This design was run with modified .lib files in place of the original ASAP7 PDK's. Gate delays, capacitances and power were changed (see the excerpt below), so these are not the results of the original ASAP7. The PDK's .lef, .gds and wire RC files are unchanged.

--- config.mk ---
export PLATFORM = asap7
export DESIGN_NAME = clk_div_ctrl
export DESIGN_NICKNAME = d
export VERILOG_FILES = /design/src/rtl/clk_div_ctrl.sv
export SDC_FILE = /design/constraint.sdc
export NUM_CORES = 1
export LEC_CHECK = 0
export ABC_AREA = 1
export BC_NLDM_LIB_FILES = /design/modified/asap7sc7p5t_AO_RVT_FF_nldm_211120.lib /design/modified/asap7sc7p5t_INVBUF_RVT_FF_nldm_220122.lib /design/modified/asap7sc7p5t_OA_RVT_FF_nldm_211120.lib /design/modified/asap7sc7p5t_SIMPLE_RVT_FF_nldm_211120.lib /design/modified/asap7sc7p5t_SEQ_RVT_FF_nldm_220123.lib
export BUFFER_PORTS_ARGS = -buffer_cell BUFx2_ASAP7_75t_R
export CAP_MARGIN = 10
export CORE_ASPECT_RATIO = 1.75
export CORE_MARGIN = 3
export CORE_UTILIZATION = 50
export CORNER = BC
export CTS_CLUSTER_DIAMETER = 40
export DETAILED_ROUTE_END_ITERATION = 12
export PLACE_DENSITY = 0.77
export SYNTH_ARGS = -nofsm -noshare
export SYNTH_HDL_FRONTEND = slang
export SYNTH_SLANG_ARGS = --single-unit
--- constraint.sdc ---
# times in ps, capacitances in fF
create_clock -name clk_50MHz -period 440 [get_ports clk_50MHz]
set_input_delay 66 -clock clk_50MHz [delete_from_list [all_inputs] [get_ports clk_50MHz]]
set_output_delay 66 -clock clk_50MHz [all_outputs]
set_load 2 [all_outputs]
--- src/rtl/clk_div_ctrl.sv ---
// Run-control front end for the clock divider: programmable ratio, start/stop/pause/step FSM,
// registered one-cycle tick enable and near-50 % divided square wave.
module clk_div_ctrl #(
    parameter int unsigned CNT_W       = 26,
    parameter int unsigned DEFAULT_DIV = 50_000_000
) (
    input  logic             clk_50MHz,
    input  logic             reset,
    input  logic             start,
    input  logic             stop,
    input  logic             step,
    input  logic             cfg_valid,
    input  logic [CNT_W-1:0] cfg_div,
    output logic             cfg_ready,
    output logic             tick,
    output logic             clk_out,
    output logic             running
);
    typedef enum logic [1:0] {StIdle, StRun, StPause, StStep} state_e;

    localparam logic [CNT_W-1:0] MinDiv   = CNT_W'(2);
    localparam logic [CNT_W-1:0] ResetDiv = CNT_W'(DEFAULT_DIV);

    state_e           state_q, state_d;
    logic [CNT_W-1:0] cnt_q, cnt_d;
    logic [CNT_W-1:0] div_q, div_d;
    logic             tick_q, tick_d;
    logic             clk_out_q, clk_out_d;
    logic             active_q, active_d;
    logic             cfg_xfer, wrap;

    always_comb begin
        state_d   = state_q;
        cnt_d     = cnt_q;
        div_d     = div_q;
        active_q  = (state_q == StRun) || (state_q == StStep);
        cfg_xfer  = cfg_valid && !active_q;
        wrap      = (cnt_q == div_q - CNT_W'(1));

        case (state_q)
            StIdle: begin
                if (start) begin
                    state_d = StRun;
                    cnt_d   = '0;
                end
            end
            StRun: begin
                if (stop) begin
                    state_d = StPause;
                end else begin
                    cnt_d = wrap ? '0 : cnt_q + CNT_W'(1);
                end
            end
            StPause: begin
                if (stop) begin
                    state_d = StIdle;
                    cnt_d   = '0;
                end else if (start) begin
                    state_d = StRun;
                end else if (step) begin
                    state_d = StStep;
                end
            end
            StStep: begin
                if (stop) begin
                    state_d = StPause;
                end else if (wrap) begin
                    state_d = StPause;
                    cnt_d   = '0;
                end else begin
                    cnt_d = cnt_q + CNT_W'(1);
                end
            end
            default: state_d = StIdle;
        endcase

        // A ratio accepted alongside a command applies to the state being entered.
        if (cfg_xfer) begin
            div_d = (cfg_div < MinDiv) ? MinDiv : cfg_div;
            cnt_d = '0;
        end

        // Outputs are registered from the next-cycle values so they line up with cnt.
        active_d = (state_d == StRun) || (state_d == StStep);
        tick_d   = active_d && (cnt_d == div_d - CNT_W'(1));
        if (active_d) begin
            clk_out_d = (cnt_d >= (div_d >> 1));
        end else if (state_d == StPause) begin
            clk_out_d = clk_out_q;
        end else begin
            clk_out_d = 1'b0;
        end
    end

    always_ff @(posedge clk_50MHz or negedge reset) begin
        if (!reset) begin
            state_q   <= StIdle;
            cnt_q     <= '0;
            div_q     <= ResetDiv;
            tick_q    <= 1'b0;
            clk_out_q <= 1'b0;
        end else begin
            state_q   <= state_d;
            cnt_q     <= cnt_d;
            div_q     <= div_d;
            tick_q    <= tick_d;
            clk_out_q <= clk_out_d;
        end
    end

    assign tick      = tick_q;
    assign clk_out   = clk_out_q;
    assign running   = active_q;
    assign cfg_ready = !active_q;

endmodule

--- asap7_excerpts/config.mk ---
# Excerpt of asap7/config.mk
# A value set with ?= is a default, which the design's own settings replace.
export DONT_USE_CELLS          = *x1p*_ASAP7* *xp*_ASAP7*
export DONT_USE_CELLS          += SDF* ICG*
export IO_PLACER_H             ?= M4
export IO_PLACER_V             ?= M5
export MIN_ROUTING_LAYER       ?= M2
export MIN_CLK_ROUTING_LAYER   ?= M4
export MAX_ROUTING_LAYER       ?= M7
--- asap7_excerpts/tech.lef ---
# Excerpt of asap7/lef/asap7_tech_1x_201209.lef
LAYER M2
  TYPE ROUTING ;
  DIRECTION HORIZONTAL ;
  WIDTH 0.018 ;
  PITCH 0.045 0.036 ;
END M2
LAYER M3
  TYPE ROUTING ;
  DIRECTION VERTICAL ;
  PITCH 0.036 ;
  WIDTH 0.018 ;
END M3
LAYER M4
  TYPE ROUTING ;
  DIRECTION HORIZONTAL ;
  PITCH 0.048 ;
  WIDTH 0.024 ;
END M4
LAYER M5
  TYPE ROUTING ;
  DIRECTION VERTICAL ;
  PITCH 0.048 ;
  WIDTH 0.024 ;
END M5
LAYER M6
  TYPE ROUTING ;
  DIRECTION HORIZONTAL ;
  PITCH 0.064 ;
  WIDTH 0.032 ;
END M6
LAYER M7
  TYPE ROUTING ;
  DIRECTION VERTICAL ;
  PITCH 0.064 ;
  WIDTH 0.032 ;
  TYPE ROUTING ;
  DIRECTION VERTICAL ;
END M7
# Excerpt of asap7/lef/asap7sc7p5t_28_R_1x_220121a.lef
SITE asap7sc7p5t
  CLASS CORE ;
  SIZE 0.054 BY 0.270 ;
END asap7sc7p5t
--- asap7_excerpts/setRC.tcl ---
# Excerpt of asap7/setRC.tcl
# kohm/um and fF/um, for estimates until the routed wires are extracted.
set_layer_rc -layer M2 -resistance 4.62311E-02 -capacitance 1.84542E-01
set_layer_rc -layer M3 -resistance 3.63251E-02 -capacitance 1.53955E-01
set_layer_rc -layer M4 -resistance 2.03083E-02 -capacitance 1.89434E-01
set_layer_rc -layer M5 -resistance 1.93005E-02 -capacitance 1.71593E-01
set_layer_rc -layer M6 -resistance 1.18619E-02 -capacitance 1.76146E-01
set_layer_rc -layer M7 -resistance 1.25311E-02 -capacitance 1.47030E-01
set_wire_rc -signal -resistance 3.23151E-02 -capacitance 1.73323E-01
set_wire_rc -clock -resistance 5.13971E-02 -capacitance 1.44549E-01
--- asap7_excerpts/modified/cells.lib ---
/* modified .lib: these are not the original PDK's values */
/* An excerpt, not the whole library; the values are the modified ones that the flow read. It holds,
   for a selection of cell families, the type with the most instances after synthesis. It also
   covers part of the worst setup path after synthesis. Some of that path's arcs have their delay
   table, with only the index points near the path's slews and loads. Further tables are examples,
   with their first few index points only. All files have the units and conditions of the first.
   Other cells, attributes and tables are omitted. */
/* /design/modified/asap7sc7p5t_AO_RVT_FF_nldm_211120.lib (modified) */
library (asap7sc7p5t_AO_RVT_FF_nldm_211120) {
  delay_model : table_lookup;
  capacitive_load_unit (1,ff);
  leakage_power_unit : "1pW";
  time_unit : "1ps";
  voltage_unit : "1V";
  nom_voltage : 0.77;
  lu_table_template (delay_template_7x7_x1) {
    variable_1 : input_net_transition;
    variable_2 : total_output_net_capacitance;
  }
  cell (AOI21x1_ASAP7_75t_R) {
    area : 0.11664;
    leakage_power () {
      value : 203.597;
    }
    pin (Y) {
      direction : output;
      function : "(!A1 * !B) + (!A2 * !B)";
      timing () {
        related_pin : "A1";
        timing_sense : negative_unate;
        timing_type : combinational;
        cell_rise (delay_template_7x7_x1) {
          index_1 ("5, 10");
          index_2 ("0.36, 0.72");
          values ( \
            "5.61005, 6.58411", \
            "6.49385, 7.5767" \
          );
        }
      }
    }
    pin (A1) {
      direction : input;
      capacitance : 1.66132;
      rise_capacitance : 1.6392;
      fall_capacitance : 1.66132;
    }
    pin (A2) {
      direction : input;
      capacitance : 1.46029;
      rise_capacitance : 1.45905;
      fall_capacitance : 1.46029;
    }
    pin (B) {
      direction : input;
      capacitance : 1.66377;
      rise_capacitance : 1.66377;
      fall_capacitance : 1.66043;
    }
  }
}
/* /design/modified/asap7sc7p5t_INVBUF_RVT_FF_nldm_220122.lib (modified) */
library (asap7sc7p5t_INVBUF_RVT_FF_nldm_211120) {
  lu_table_template (delay_template_7x7_x1) {
    variable_1 : input_net_transition;
    variable_2 : total_output_net_capacitance;
  }
  cell (BUFx2_ASAP7_75t_R) {
    area : 0.0729;
    leakage_power () {
      value : 154.822;
    }
    pin (Y) {
      direction : output;
      function : "A";
      timing () {
        related_pin : "A";
        timing_sense : positive_unate;
        timing_type : combinational;
        cell_rise (delay_template_7x7_x1) {
          index_1 ("5, 10, 20");
          index_2 ("1.44, 2.88");
          values ( \
            "11.678, 13.7827", \
            "13.0813, 15.1805", \
            "15.568, 17.6542" \
          );
        }
      }
    }
    pin (A) {
      direction : input;
      capacitance : 0.675139;
      rise_capacitance : 0.675139;
      fall_capacitance : 0.674746;
    }
  }
  cell (INVx1_ASAP7_75t_R) {
    area : 0.04374;
    leakage_power () {
      value : 86.1068;
    }
    pin (Y) {
      direction : output;
      function : "!A";
    }
    pin (A) {
      direction : input;
      capacitance : 0.875156;
      rise_capacitance : 0.875108;
      fall_capacitance : 0.875156;
    }
  }
  cell (INVx2_ASAP7_75t_R) {
    area : 0.05832;
    pin (Y) {
      direction : output;
      function : "!A";
      timing () {
        related_pin : "A";
        timing_sense : negative_unate;
        timing_type : combinational;
        cell_rise (delay_template_7x7_x1) {
          index_1 ("5, 10, 20, 40");
          index_2 ("1.44, 2.88, 5.76");
          values ( \
            "5.23354, 7.31358, 11.4529", \
            "6.71687, 9.12632, 13.1935", \
            "8.83708, 12.0513, 16.9476", \
            "11.7465, 15.9977, 22.6413" \
          );
        }
      }
    }
    pin (A) {
      direction : input;
      capacitance : 1.69018;
      rise_capacitance : 1.68895;
      fall_capacitance : 1.69018;
    }
  }
}
/* /design/modified/asap7sc7p5t_OA_RVT_FF_nldm_211120.lib (modified) */
library (asap7sc7p5t_OA_RVT_FF_nldm_211120) {
  lu_table_template (delay_template_7x7_x1) {
    variable_1 : input_net_transition;
    variable_2 : total_output_net_capacitance;
  }
  cell (OAI21x1_ASAP7_75t_R) {
    area : 0.11664;
    leakage_power () {
      value : 167.582;
    }
    pin (Y) {
      direction : output;
      function : "(!A1 * !A2) + (!B)";
      timing () {
        related_pin : "A2";
        timing_sense : negative_unate;
        timing_type : combinational;
        cell_fall (delay_template_7x7_x1) {
          index_1 ("10, 20, 40");
          index_2 ("0.72, 1.44");
          values ( \
            "7.11029, 8.70911", \
            "8.44922, 10.2557", \
            "10.2701, 12.5017" \
          );
        }
      }
    }
    pin (A1) {
      direction : input;
      capacitance : 1.40031;
      rise_capacitance : 1.40031;
      fall_capacitance : 1.38416;
    }
    pin (A2) {
      direction : input;
      capacitance : 1.21918;
      rise_capacitance : 1.2177;
      fall_capacitance : 1.21918;
    }
    pin (B) {
      direction : input;
      capacitance : 1.55815;
      rise_capacitance : 1.55745;
      fall_capacitance : 1.55815;
    }
  }
}
/* /design/modified/asap7sc7p5t_SIMPLE_RVT_FF_nldm_211120.lib (modified) */
library (asap7sc7p5t_SIMPLE_RVT_FF_nldm_250407) {
  lu_table_template (delay_template_7x7) {
    variable_1 : input_net_transition;
    variable_2 : total_output_net_capacitance;
  }
  power_lut_template (power_template_7x7) {
    variable_1 : input_transition_time;
    variable_2 : total_output_net_capacitance;
  }
  cell (AND3x1_ASAP7_75t_R) {
    area : 0.08748;
    cell_leakage_power : 123.161;
    leakage_power () {
      value : 123.161;
    }
    pin (Y) {
      direction : output;
      function : "(A * B * C)";
      timing () {
        related_pin : "A";
        timing_sense : positive_unate;
        timing_type : combinational;
        cell_rise (delay_template_7x7) {
          index_1 ("5, 10, 20");
          index_2 ("0.72, 1.44");
          values ( \
            "17.6378, 20.5044", \
            "19.044, 21.8946", \
            "21.8313, 24.6969" \
          );
        }
      }
    }
    pin (A) {
      direction : input;
      capacitance : 0.855852;
      rise_capacitance : 0.854673;
      fall_capacitance : 0.855852;
    }
    pin (B) {
      direction : input;
      capacitance : 0.802306;
      rise_capacitance : 0.802306;
      fall_capacitance : 0.787672;
    }
    pin (C) {
      direction : input;
      capacitance : 0.845496;
      rise_capacitance : 0.845496;
      fall_capacitance : 0.829856;
    }
  }
  cell (MAJx2_ASAP7_75t_R) {
    area : 0.13122;
    cell_leakage_power : 250.204;
    leakage_power () {
      value : 250.204;
    }
    pin (Y) {
      direction : output;
      function : "(A * B) + (A * C) + (B * C)";
      timing () {
        related_pin : "A";
        timing_sense : positive_unate;
        timing_type : combinational;
        cell_rise (delay_template_7x7) {
          index_1 ("5, 10");
          index_2 ("1.44, 2.88, 5.76");
          values ( \
            "21.0997, 24.3641, 29.9486", \
            "22.9335, 26.1929, 31.7637" \
          );
        }
      }
    }
    pin (A) {
      direction : input;
      capacitance : 0.864717;
      rise_capacitance : 0.864717;
      fall_capacitance : 0.864316;
    }
    pin (B) {
      direction : input;
      capacitance : 1.63842;
      rise_capacitance : 1.62394;
      fall_capacitance : 1.63842;
    }
    pin (C) {
      direction : input;
      capacitance : 1.41095;
      rise_capacitance : 1.40761;
      fall_capacitance : 1.41095;
    }
  }
  cell (NAND2x1_ASAP7_75t_R) {
    area : 0.08748;
    cell_leakage_power : 107.344;
    leakage_power () {
      value : 107.344;
    }
    pin (Y) {
      direction : output;
      function : "(!A) + (!B)";
      timing () {
        related_pin : "A";
        timing_sense : negative_unate;
        timing_type : combinational;
        cell_fall (delay_template_7x7) {
          index_1 ("5, 10, 20");
          index_2 ("0.72, 1.44, 2.88");
          values ( \
            "4.93226, 6.23722, 8.79039", \
            "5.67825, 7.12702, 9.71442", \
            "6.63927, 8.31045, 11.2637" \
          );
        }
      }
      internal_power () {
        related_pin : "B";
        rise_power (power_template_7x7) {
          index_1 ("5, 10");
          index_2 ("0.72, 1.44, 2.88");
          values ( \
            "0.359999, 0.393595, 0.424335", \
            "0.32834, 0.357489, 0.391392" \
          );
        }
      }
    }
    pin (A) {
      direction : input;
      capacitance : 1.35951;
      rise_capacitance : 1.35951;
      fall_capacitance : 1.31709;
    }
    pin (B) {
      direction : input;
      capacitance : 1.36149;
      rise_capacitance : 1.35946;
      fall_capacitance : 1.36149;
    }
  }
  cell (NOR2x1_ASAP7_75t_R) {
    area : 0.08748;
    cell_leakage_power : 71.103;
    leakage_power () {
      value : 71.103;
    }
    pin (Y) {
      direction : output;
      function : "(!A * !B)";
      timing () {
        related_pin : "B";
        timing_sense : negative_unate;
        timing_type : combinational;
        cell_rise (delay_template_7x7) {
          index_1 ("5, 10, 20");
          index_2 ("1.44, 2.88, 5.76");
          values ( \
            "7.2212, 10.6653, 17.4253", \
            "8.58139, 12.0536, 18.8389", \
            "10.8313, 14.8952, 21.7142" \
          );
        }
      }
      internal_power () {
        related_pin : "B";
        rise_power (power_template_7x7) {
          index_1 ("5, 10, 20");
          index_2 ("0.72, 1.44, 2.88");
          values ( \
            "1.01986, 1.04343, 1.06238", \
            "0.993655, 1.0132, 1.03896", \
            "0.989025, 0.998942, 1.01537" \
          );
        }
      }
    }
    pin (A) {
      direction : input;
      capacitance : 1.25286;
      rise_capacitance : 1.21066;
      fall_capacitance : 1.25286;
    }
    pin (B) {
      direction : input;
      capacitance : 1.26982;
      rise_capacitance : 1.26982;
      fall_capacitance : 1.26756;
    }
  }
  cell (OR2x2_ASAP7_75t_R) {
    area : 0.08748;
    cell_leakage_power : 173.014;
    leakage_power () {
      value : 173.014;
    }
    pin (Y) {
      direction : output;
      function : "(A) + (B)";
      timing () {
        related_pin : "A";
        timing_sense : positive_unate;
        timing_type : combinational;
        cell_rise (delay_template_7x7) {
          index_1 ("5, 10, 20");
          index_2 ("1.44, 2.88, 5.76");
          values ( \
            "21.1399, 24.6257, 30.7708", \
            "23.4497, 26.9265, 33.083", \
            "27.8031, 31.2798, 37.42" \
          );
        }
      }
    }
    pin (A) {
      direction : input;
      capacitance : 0.86692;
      rise_capacitance : 0.847882;
      fall_capacitance : 0.86692;
    }
    pin (B) {
      direction : input;
      capacitance : 0.863783;
      rise_capacitance : 0.863783;
      fall_capacitance : 0.862921;
    }
  }
  cell (TIEHIx1_ASAP7_75t_R) {
    area : 0.04374;
    cell_leakage_power : 1.36646;
    leakage_power () {
      value : 1.36646;
    }
    pin (H) {
      direction : output;
      function : "1";
    }
  }
  cell (XOR2x2_ASAP7_75t_R) {
    area : 0.16038;
    cell_leakage_power : 250.775;
    leakage_power () {
      value : 250.775;
    }
    pin (Y) {
      direction : output;
      function : "(A * !B) + (!A * B)";
      timing () {
        related_pin : "A";
        timing_sense : non_unate;
        timing_type : combinational;
        cell_rise (delay_template_7x7) {
          index_1 ("10, 20, 40");
          index_2 ("1.44, 2.88");
          values ( \
            "27.7076, 30.628", \
            "30.5857, 33.5086", \
            "34.8413, 37.7411" \
          );
        }
      }
    }
    pin (A) {
      direction : input;
      capacitance : 1.03566;
      rise_capacitance : 0.955468;
      fall_capacitance : 1.03566;
    }
    pin (B) {
      direction : input;
      capacitance : 1.12501;
      rise_capacitance : 1.12501;
      fall_capacitance : 1.11821;
    }
  }
}
/* /design/modified/asap7sc7p5t_SEQ_RVT_FF_nldm_220123.lib (modified) */
library (asap7sc7p5t_SEQ_RVT_FF_nldm_220123) {
  lu_table_template (delay_template_7x7) {
    variable_1 : input_net_transition;
    variable_2 : total_output_net_capacitance;
  }
  power_lut_template (passive_power_template_7x1) {
    variable_1 : input_transition_time;
  }
  cell (DFFASRHQNx1_ASAP7_75t_R) {
    area : 0.37908;
    leakage_power () {
      value : 326.047;
    }
    pin (QN) {
      direction : output;
      function : "IQN";
      timing () {
        related_pin : "CLK";
        timing_sense : non_unate;
        timing_type : rising_edge;
        cell_fall (delay_template_7x7) {
          index_1 ("5, 10");
          index_2 ("2.88, 5.76, 11.52");
          values ( \
            "64.9917, 78.382, 99.9767", \
            "67.1294, 80.5156, 102.11" \
          );
        }
      }
    }
    pin (CLK) {
      direction : input;
      capacitance : 0.654098;
      rise_capacitance : 0.654098;
      fall_capacitance : 0.653845;
      internal_power () {
        when : "(!D * !RESETN * !SETN * !QN)";
        rise_power (passive_power_template_7x1) {
          index_1 ("5, 10");
          values ( \
            "0.46161, 0.454931" \
          );
        }
      }
    }
    pin (D) {
      direction : input;
      capacitance : 0.810458;
      rise_capacitance : 0.810458;
      fall_capacitance : 0.806664;
    }
    pin (RESETN) {
      direction : input;
      capacitance : 1.04378;
      rise_capacitance : 1.04378;
      fall_capacitance : 1.04039;
    }
    pin (SETN) {
      direction : input;
      capacitance : 1.5138;
      rise_capacitance : 1.51074;
      fall_capacitance : 1.5138;
    }
    ff (IQN,IQNN) {
      clear : "!SETN";
      clocked_on : "CLK";
      next_state : "!D";
      preset : "!RESETN";
    }
  }
}
# results with the modified .lib
-- The excerpt's cells in the synthesized netlist
- instances and area (cell ; number ; area (µm²)):
    NAND2x1 ; 177 ; 15.484
    NOR2x1 ; 153 ; 13.384
    INVx1 ; 152 ; 6.648
    DFFASRHQNx1 ; 56 ; 21.228
    XOR2x2 ; 51 ; 8.179
    OAI21x1 ; 47 ; 5.482
    AOI21x1 ; 38 ; 4.432
    AND3x1 ; 22 ; 1.925
    BUFx2 ; 12 ; 0.875
    INVx2 ; 8 ; 0.467
    OR2x2 ; 3 ; 0.262
    MAJx2 ; 1 ; 0.131
    TIEHIx1 ; 1 ; 0.044
    types not in the excerpt (20) ; 208 ; 27.498
    all cells ; 929 ; 106.040

-- Cell delays on the worst setup path before layout
OpenSTA, ideal clock, no wires.
- kind: register to register
- clock arrival at the launching flip-flop: 0.0 ps
- arcs (cell ; timing arc ; edges ; input transition (ps) ; fanout ; load (fF) ; cell delay (ps)):
    DFFASRHQNx1 ; CLK -> QN ; rise -> fall ; 0.0 ; 5 ; 7.20 ; 81.6
    NAND2x2 ; A -> Y ; fall -> rise ; 65.4 ; 4 ; 7.01 ; 28.4
    NOR2x2 ; A -> Y ; rise -> fall ; 33.5 ; 7 ; 10.50 ; 24.2
    NAND2x2 ; B -> Y ; fall -> rise ; 31.6 ; 4 ; 6.12 ; 18.4
    NOR2x2 ; A -> Y ; rise -> fall ; 23.1 ; 7 ; 10.92 ; 21.8
    XOR2x2 ; A -> Y ; fall -> rise ; 30.5 ; 2 ; 2.63 ; 35.2
    NAND2x1 ; B -> Y ; rise -> fall ; 14.2 ; 1 ; 1.36 ; 7.5
    NAND2x1 ; B -> Y ; fall -> rise ; 10.9 ; 1 ; 1.27 ; 8.4
    NOR2x1 ; B -> Y ; rise -> fall ; 11.5 ; 2 ; 3.31 ; 12.8
    INVx2 ; A -> Y ; fall -> rise ; 20.4 ; 1 ; 1.21 ; 8.4
    NOR2x1 ; A -> Y ; rise -> fall ; 9.7 ; 1 ; 1.36 ; 9.1
    NAND2x1 ; B -> Y ; fall -> rise ; 10.6 ; 1 ; 2.56 ; 11.5
    NOR2x2 ; B -> Y ; rise -> fall ; 18.1 ; 3 ; 5.53 ; 13.5
    NAND2x2 ; B -> Y ; fall -> rise ; 17.9 ; 10 ; 16.84 ; 27.5
    NAND3x1 ; B -> Y ; rise -> fall ; 50.0 ; 1 ; 2.80 ; 14.8
    NAND2x2 ; B -> Y ; fall -> rise ; 20.3 ; 4 ; 4.38 ; 13.4
    XOR2x2 ; A -> Y ; rise -> rise ; 18.1 ; 1 ; 2.79 ; 32.8
    NAND2x2 ; B -> Y ; rise -> fall ; 14.5 ; 2 ; 3.07 ; 8.1
    INVx2 ; A -> Y ; fall -> rise ; 10.4 ; 1 ; 1.36 ; 6.7
    NAND2x1 ; A -> Y ; rise -> fall ; 7.5 ; 1 ; 1.27 ; 6.4
    NOR2x1 ; B -> Y ; fall -> rise ; 9.5 ; 2 ; 2.72 ; 11.5
    NAND2x1 ; A -> Y ; rise -> fall ; 17.6 ; 1 ; 1.32 ; 7.8
    NAND2x1 ; A -> Y ; fall -> rise ; 9.6 ; 1 ; 1.22 ; 9.3
    OAI21x1 ; A2 -> Y ; rise -> fall ; 11.3 ; 1 ; 1.36 ; 8.7
    NAND2x1 ; B -> Y ; fall -> rise ; 16.1 ; 1 ; 0.81 ; 8.2
- arrival time: 436.0 ps
- data required time: 419.2 ps
- setup slack: -16.8 ps

# results with the modified .lib
==> reports/metrics.cfg <==
[run_status]
status = finished with violations
violations = negative setup slack

[timing]
slew_viol_final = 0
slew_headroom = 0.377
setup_violations = 1
skew_ps = 4.27
fin_crit_ps = 441
setup_ws_ps = -1.17
tns_ps = -1.17
grt_setup_unrepaired = true
fmax_mhz = 2270
hold_violations = 0
final.period_utilization = 1.00
worstMarginPinSlew_ps = 199

[cts]
clock_latency_ps = 46
htreeDepth = 2
cts.hold.buffers_added = 0
cts_buffer_depth = 2
path_clk_slew_ps = 24
clock_sinks = 56
cts_buffers = 5
cts_tree = built
cts_root_buf = BUFx4

[synth]
syn_area_per_cell_um2 = 0.114
synth_cell_types = 33
synthAdderAreaFrac = 0.00124
synth_xor_area_frac = 0.0987
syn_area_um2 = 106
yosysSeqAreaShare = 0.200
synthArstFlopShare = 1.00
synth_comb_area_leader = simple AND/OR/NAND/NOR gates
synth_compound_area_frac = 0.161
ys_ff_latch = 56
synthCells = 929
synth_warnings = 1
synth_ff_type = DFFASRHQNx1
yosys.area_share.simple = 0.449

[final_layout]
drive_above_1_share = 0.272
syn_to_final_growth_pct = 17.1
fillCellCount = 1169
finalNetCount = 1141
final_cells = 1248
diodes = 0

[placed_design]
port_buffers = 35
placedCellCount = 1208
dp_hpwl_um = 2210
place_congestion = 0.633

[global_routing]
first_global_vias = 7413
grt-ovfl-total = 0
grt_max_degree = 38
grt_usage = 0.0719
grt_pass1_wl_um = 3860

[setup_path]
reg2reg_slack_ps = -1
cp_num_buf_inv = 2
worstPathRequired_ps = 468
path_max_fanout = 7
path_common_cell = NAND2x1
critPathTopFamily = simple AND/OR/NAND/NOR gates
slowest_stage = DFFASRHQNx1
endpoint_kind = flop
crit_type = flop to flop
max_stage_delay_ps = 69
cp-start-kind = flop
worst_ep_arrival_time_ps = 470

[route]
wl_um = 2600
drtIter0Drc = 110
viasPerCell = 6.35
drc = 0
routedWlPerCell_um = 2.08
dr.pass1.iters = 6
routed-via-count = 7925
postRouteAntennaNets = 0

[die]
start_util = 0.512
io_pins = 36
fp.dieH_um = 25.3
fp-row-count = 70
dieWidth_um = 17.0
core_um2 = 207
die_area_um2 = 430

[power_and_ir_drop]
total_leakage_power_nw = 132
powerDensity_nw_per_um2 = 18400
peakVddDrop_mv = 6.74

[worst_hold_path]
hold_path_class = input pin to asynchronous set/reset pin

[flow_run]
cap_violations = 0

## power breakdown
group          total (W)  internal [W]  switching [W]
combinational    0.00180      0.000806       0.000996
clock           0.000112     0.0000349      0.0000768
sequential      0.000364      0.000310      0.0000546
total            0.00228       0.00115        0.00113
## metrics by stage
stage | cell area, um^2 | total power [W] | hold slack [ps] | utilization | worst slack, ps
floorplan | 108 | 0.00184 | 30.1 | - | -15.6
global placement | 119 | 0.00210 | 74.2 | 0.577 | -5.22
detailed placement | 119 | 0.00211 | 71.6 | 0.577 | -8.57
CTS | 121 | 0.00223 | 30.6 | 0.584 | 0.743
global route | 124 | 0.00233 | 22.2 | 0.599 | -13.8
finish | 124 | 0.00228 | 22.9 | 0.599 | -1.17
## synthesized netlist by cell type, types with 2 or more instances
| library cell | count | area [um^2] |
|---|---|---|
| DFFASRHQNx1 | 56 | 21.2 |
| BUFx4f | 3 | 0.350 |
| AOI211x1 | 3 | 0.525 |
| AND4x1 | 2 | 0.204 |
| NOR2x1 | 153 | 13.4 |
| AND3x1 | 22 | 1.92 |
| OA21x2 | 29 | 2.96 |
| XNOR2x2 | 11 | 1.76 |
| AND2x2 | 14 | 1.22 |
| XOR2x2 | 51 | 8.18 |
| BUFx2 | 12 | 0.875 |
| INVx1 | 152 | 6.65 |
| BUFx6f | 4 | 0.583 |
| NAND2x2 | 13 | 1.90 |
| AO21x1 | 29 | 2.54 |
| NAND3x1 | 52 | 8.34 |
| OR2x2 | 3 | 0.262 |
| INVx3 | 2 | 0.146 |
| BUFx3 | 5 | 0.437 |
| INVx2 | 8 | 0.467 |
| OAI21x1 | 47 | 5.48 |
| NOR2x2 | 7 | 1.02 |
| NAND3x2 | 2 | 0.583 |
| NAND2x1 | 177 | 15.5 |
| NOR3x1 | 19 | 3.05 |
| OAI22x1 | 7 | 1.02 |
| AOI21x1 | 38 | 4.43 |
| XOR2x1 | 3 | 0.525 |
## layout by cell type (no fill, tap or decap), drive strengths merged
| cell | count |
|---|---|
| NAND2 | 190 |
| INV | 163 |
| NOR2 | 160 |
| BUF | 147 |
| DFFASRHQN | 56 |
| TIEHI | 56 |
| XOR2 | 54 |
| NAND3 | 54 |
| OAI21 | 47 |
| AOI21 | 38 |
| OA21 | 29 |
| AO21 | 29 |
| AND3 | 23 |
| NOR3 | 19 |
| AND2 | 14 |
| XNOR2 | 11 |
| OAI22 | 7 |
| OR2 | 3 |
| AOI211 | 3 |
| AND4 | 2 |
| AOI22 | 1 |
| MAJ | 1 |
| OR3 | 1 |
## final cells by class
type / instances / area (um^2) / share of cell area
well taps: 140 / 4.08 / 0.0329
flip-flops and latches: 56 / 21.2 / 0.171
clock buffers: 5 / 0.510 / 0.00411
repair buffers: 142 / 12.5 / 0.101
clock inverters: 1 / 0.0729 / 0.000587
inverters: 162 / 7.26 / 0.0585
multi-input cells: 686 / 76.0 / 0.612
tie cells: 56 / 2.45 / 0.0197
## flip-flops by register name, indices dropped and copies added, names as in the netlist
signal   cells
tick         1
div_q       26
cnt_q       26
state_q      2
clk_out      1
## per-layer routing
layer | GRT usage | share of wire | wire, um | up-vias
M7 | 0 | 0 | 0 | -
M6 | 0 | 0 | 0 | 0
M5 | 0.0284 | 0.052 | 134 | 0
M4 | 0.0117 | 0.064 | 165 | 68
M3 | 0.182 | 0.61 | 1580 | 352
M2 | 0.117 | 0.28 | 717 | 4346
M1 | - | - | - | 3159
## what timing repair did
action                                  in CTS  in global routing
endpoints found under the setup margin       2                  2
pin swaps                                    6                 49
hold endpoints to repair                     0                  0
setup buffers                                9                 24
cloned                                       0                  1
gates resized for setup                      4                  9
## cell families after synthesis
logic type | Yosys count
XOR/XNOR | 65
buffers and inverters | 186
AND/OR/NAND/NOR | 466
AO/OA/AOI/OAI | 154
adder cells (fa/ha/maj) | 1
other | 1
flip-flops | 56
## path summary, 6_finish.rpt
path,from,to,cells past startpoint
setup / recovery,div_q[8],clk_out,25
hold / removal,reset,tick,1
setup reg to reg,div_q[8],clk_out,25
hold reg to reg,clk_out,clk_out,3
max in group asynchronous,reset,div_q[7],1
min in group clk_50MHz,cfg_div[2],div_q[2],3
## worst reg2reg max path, delay by kind of cell, from the launching register on
| kind | cells | stage delay [ps] |
|---|---|---|
| and+or+nand+nor | 21 | 283 |
| DFF | 1 | 69 |
| xor gates and xnor gates | 1 | 35 |
| buffers and inverters | 2 | 28 |
| AOI/OAI and AO/OA | 1 | 10 |
Power figures use the tool's default switching activity.
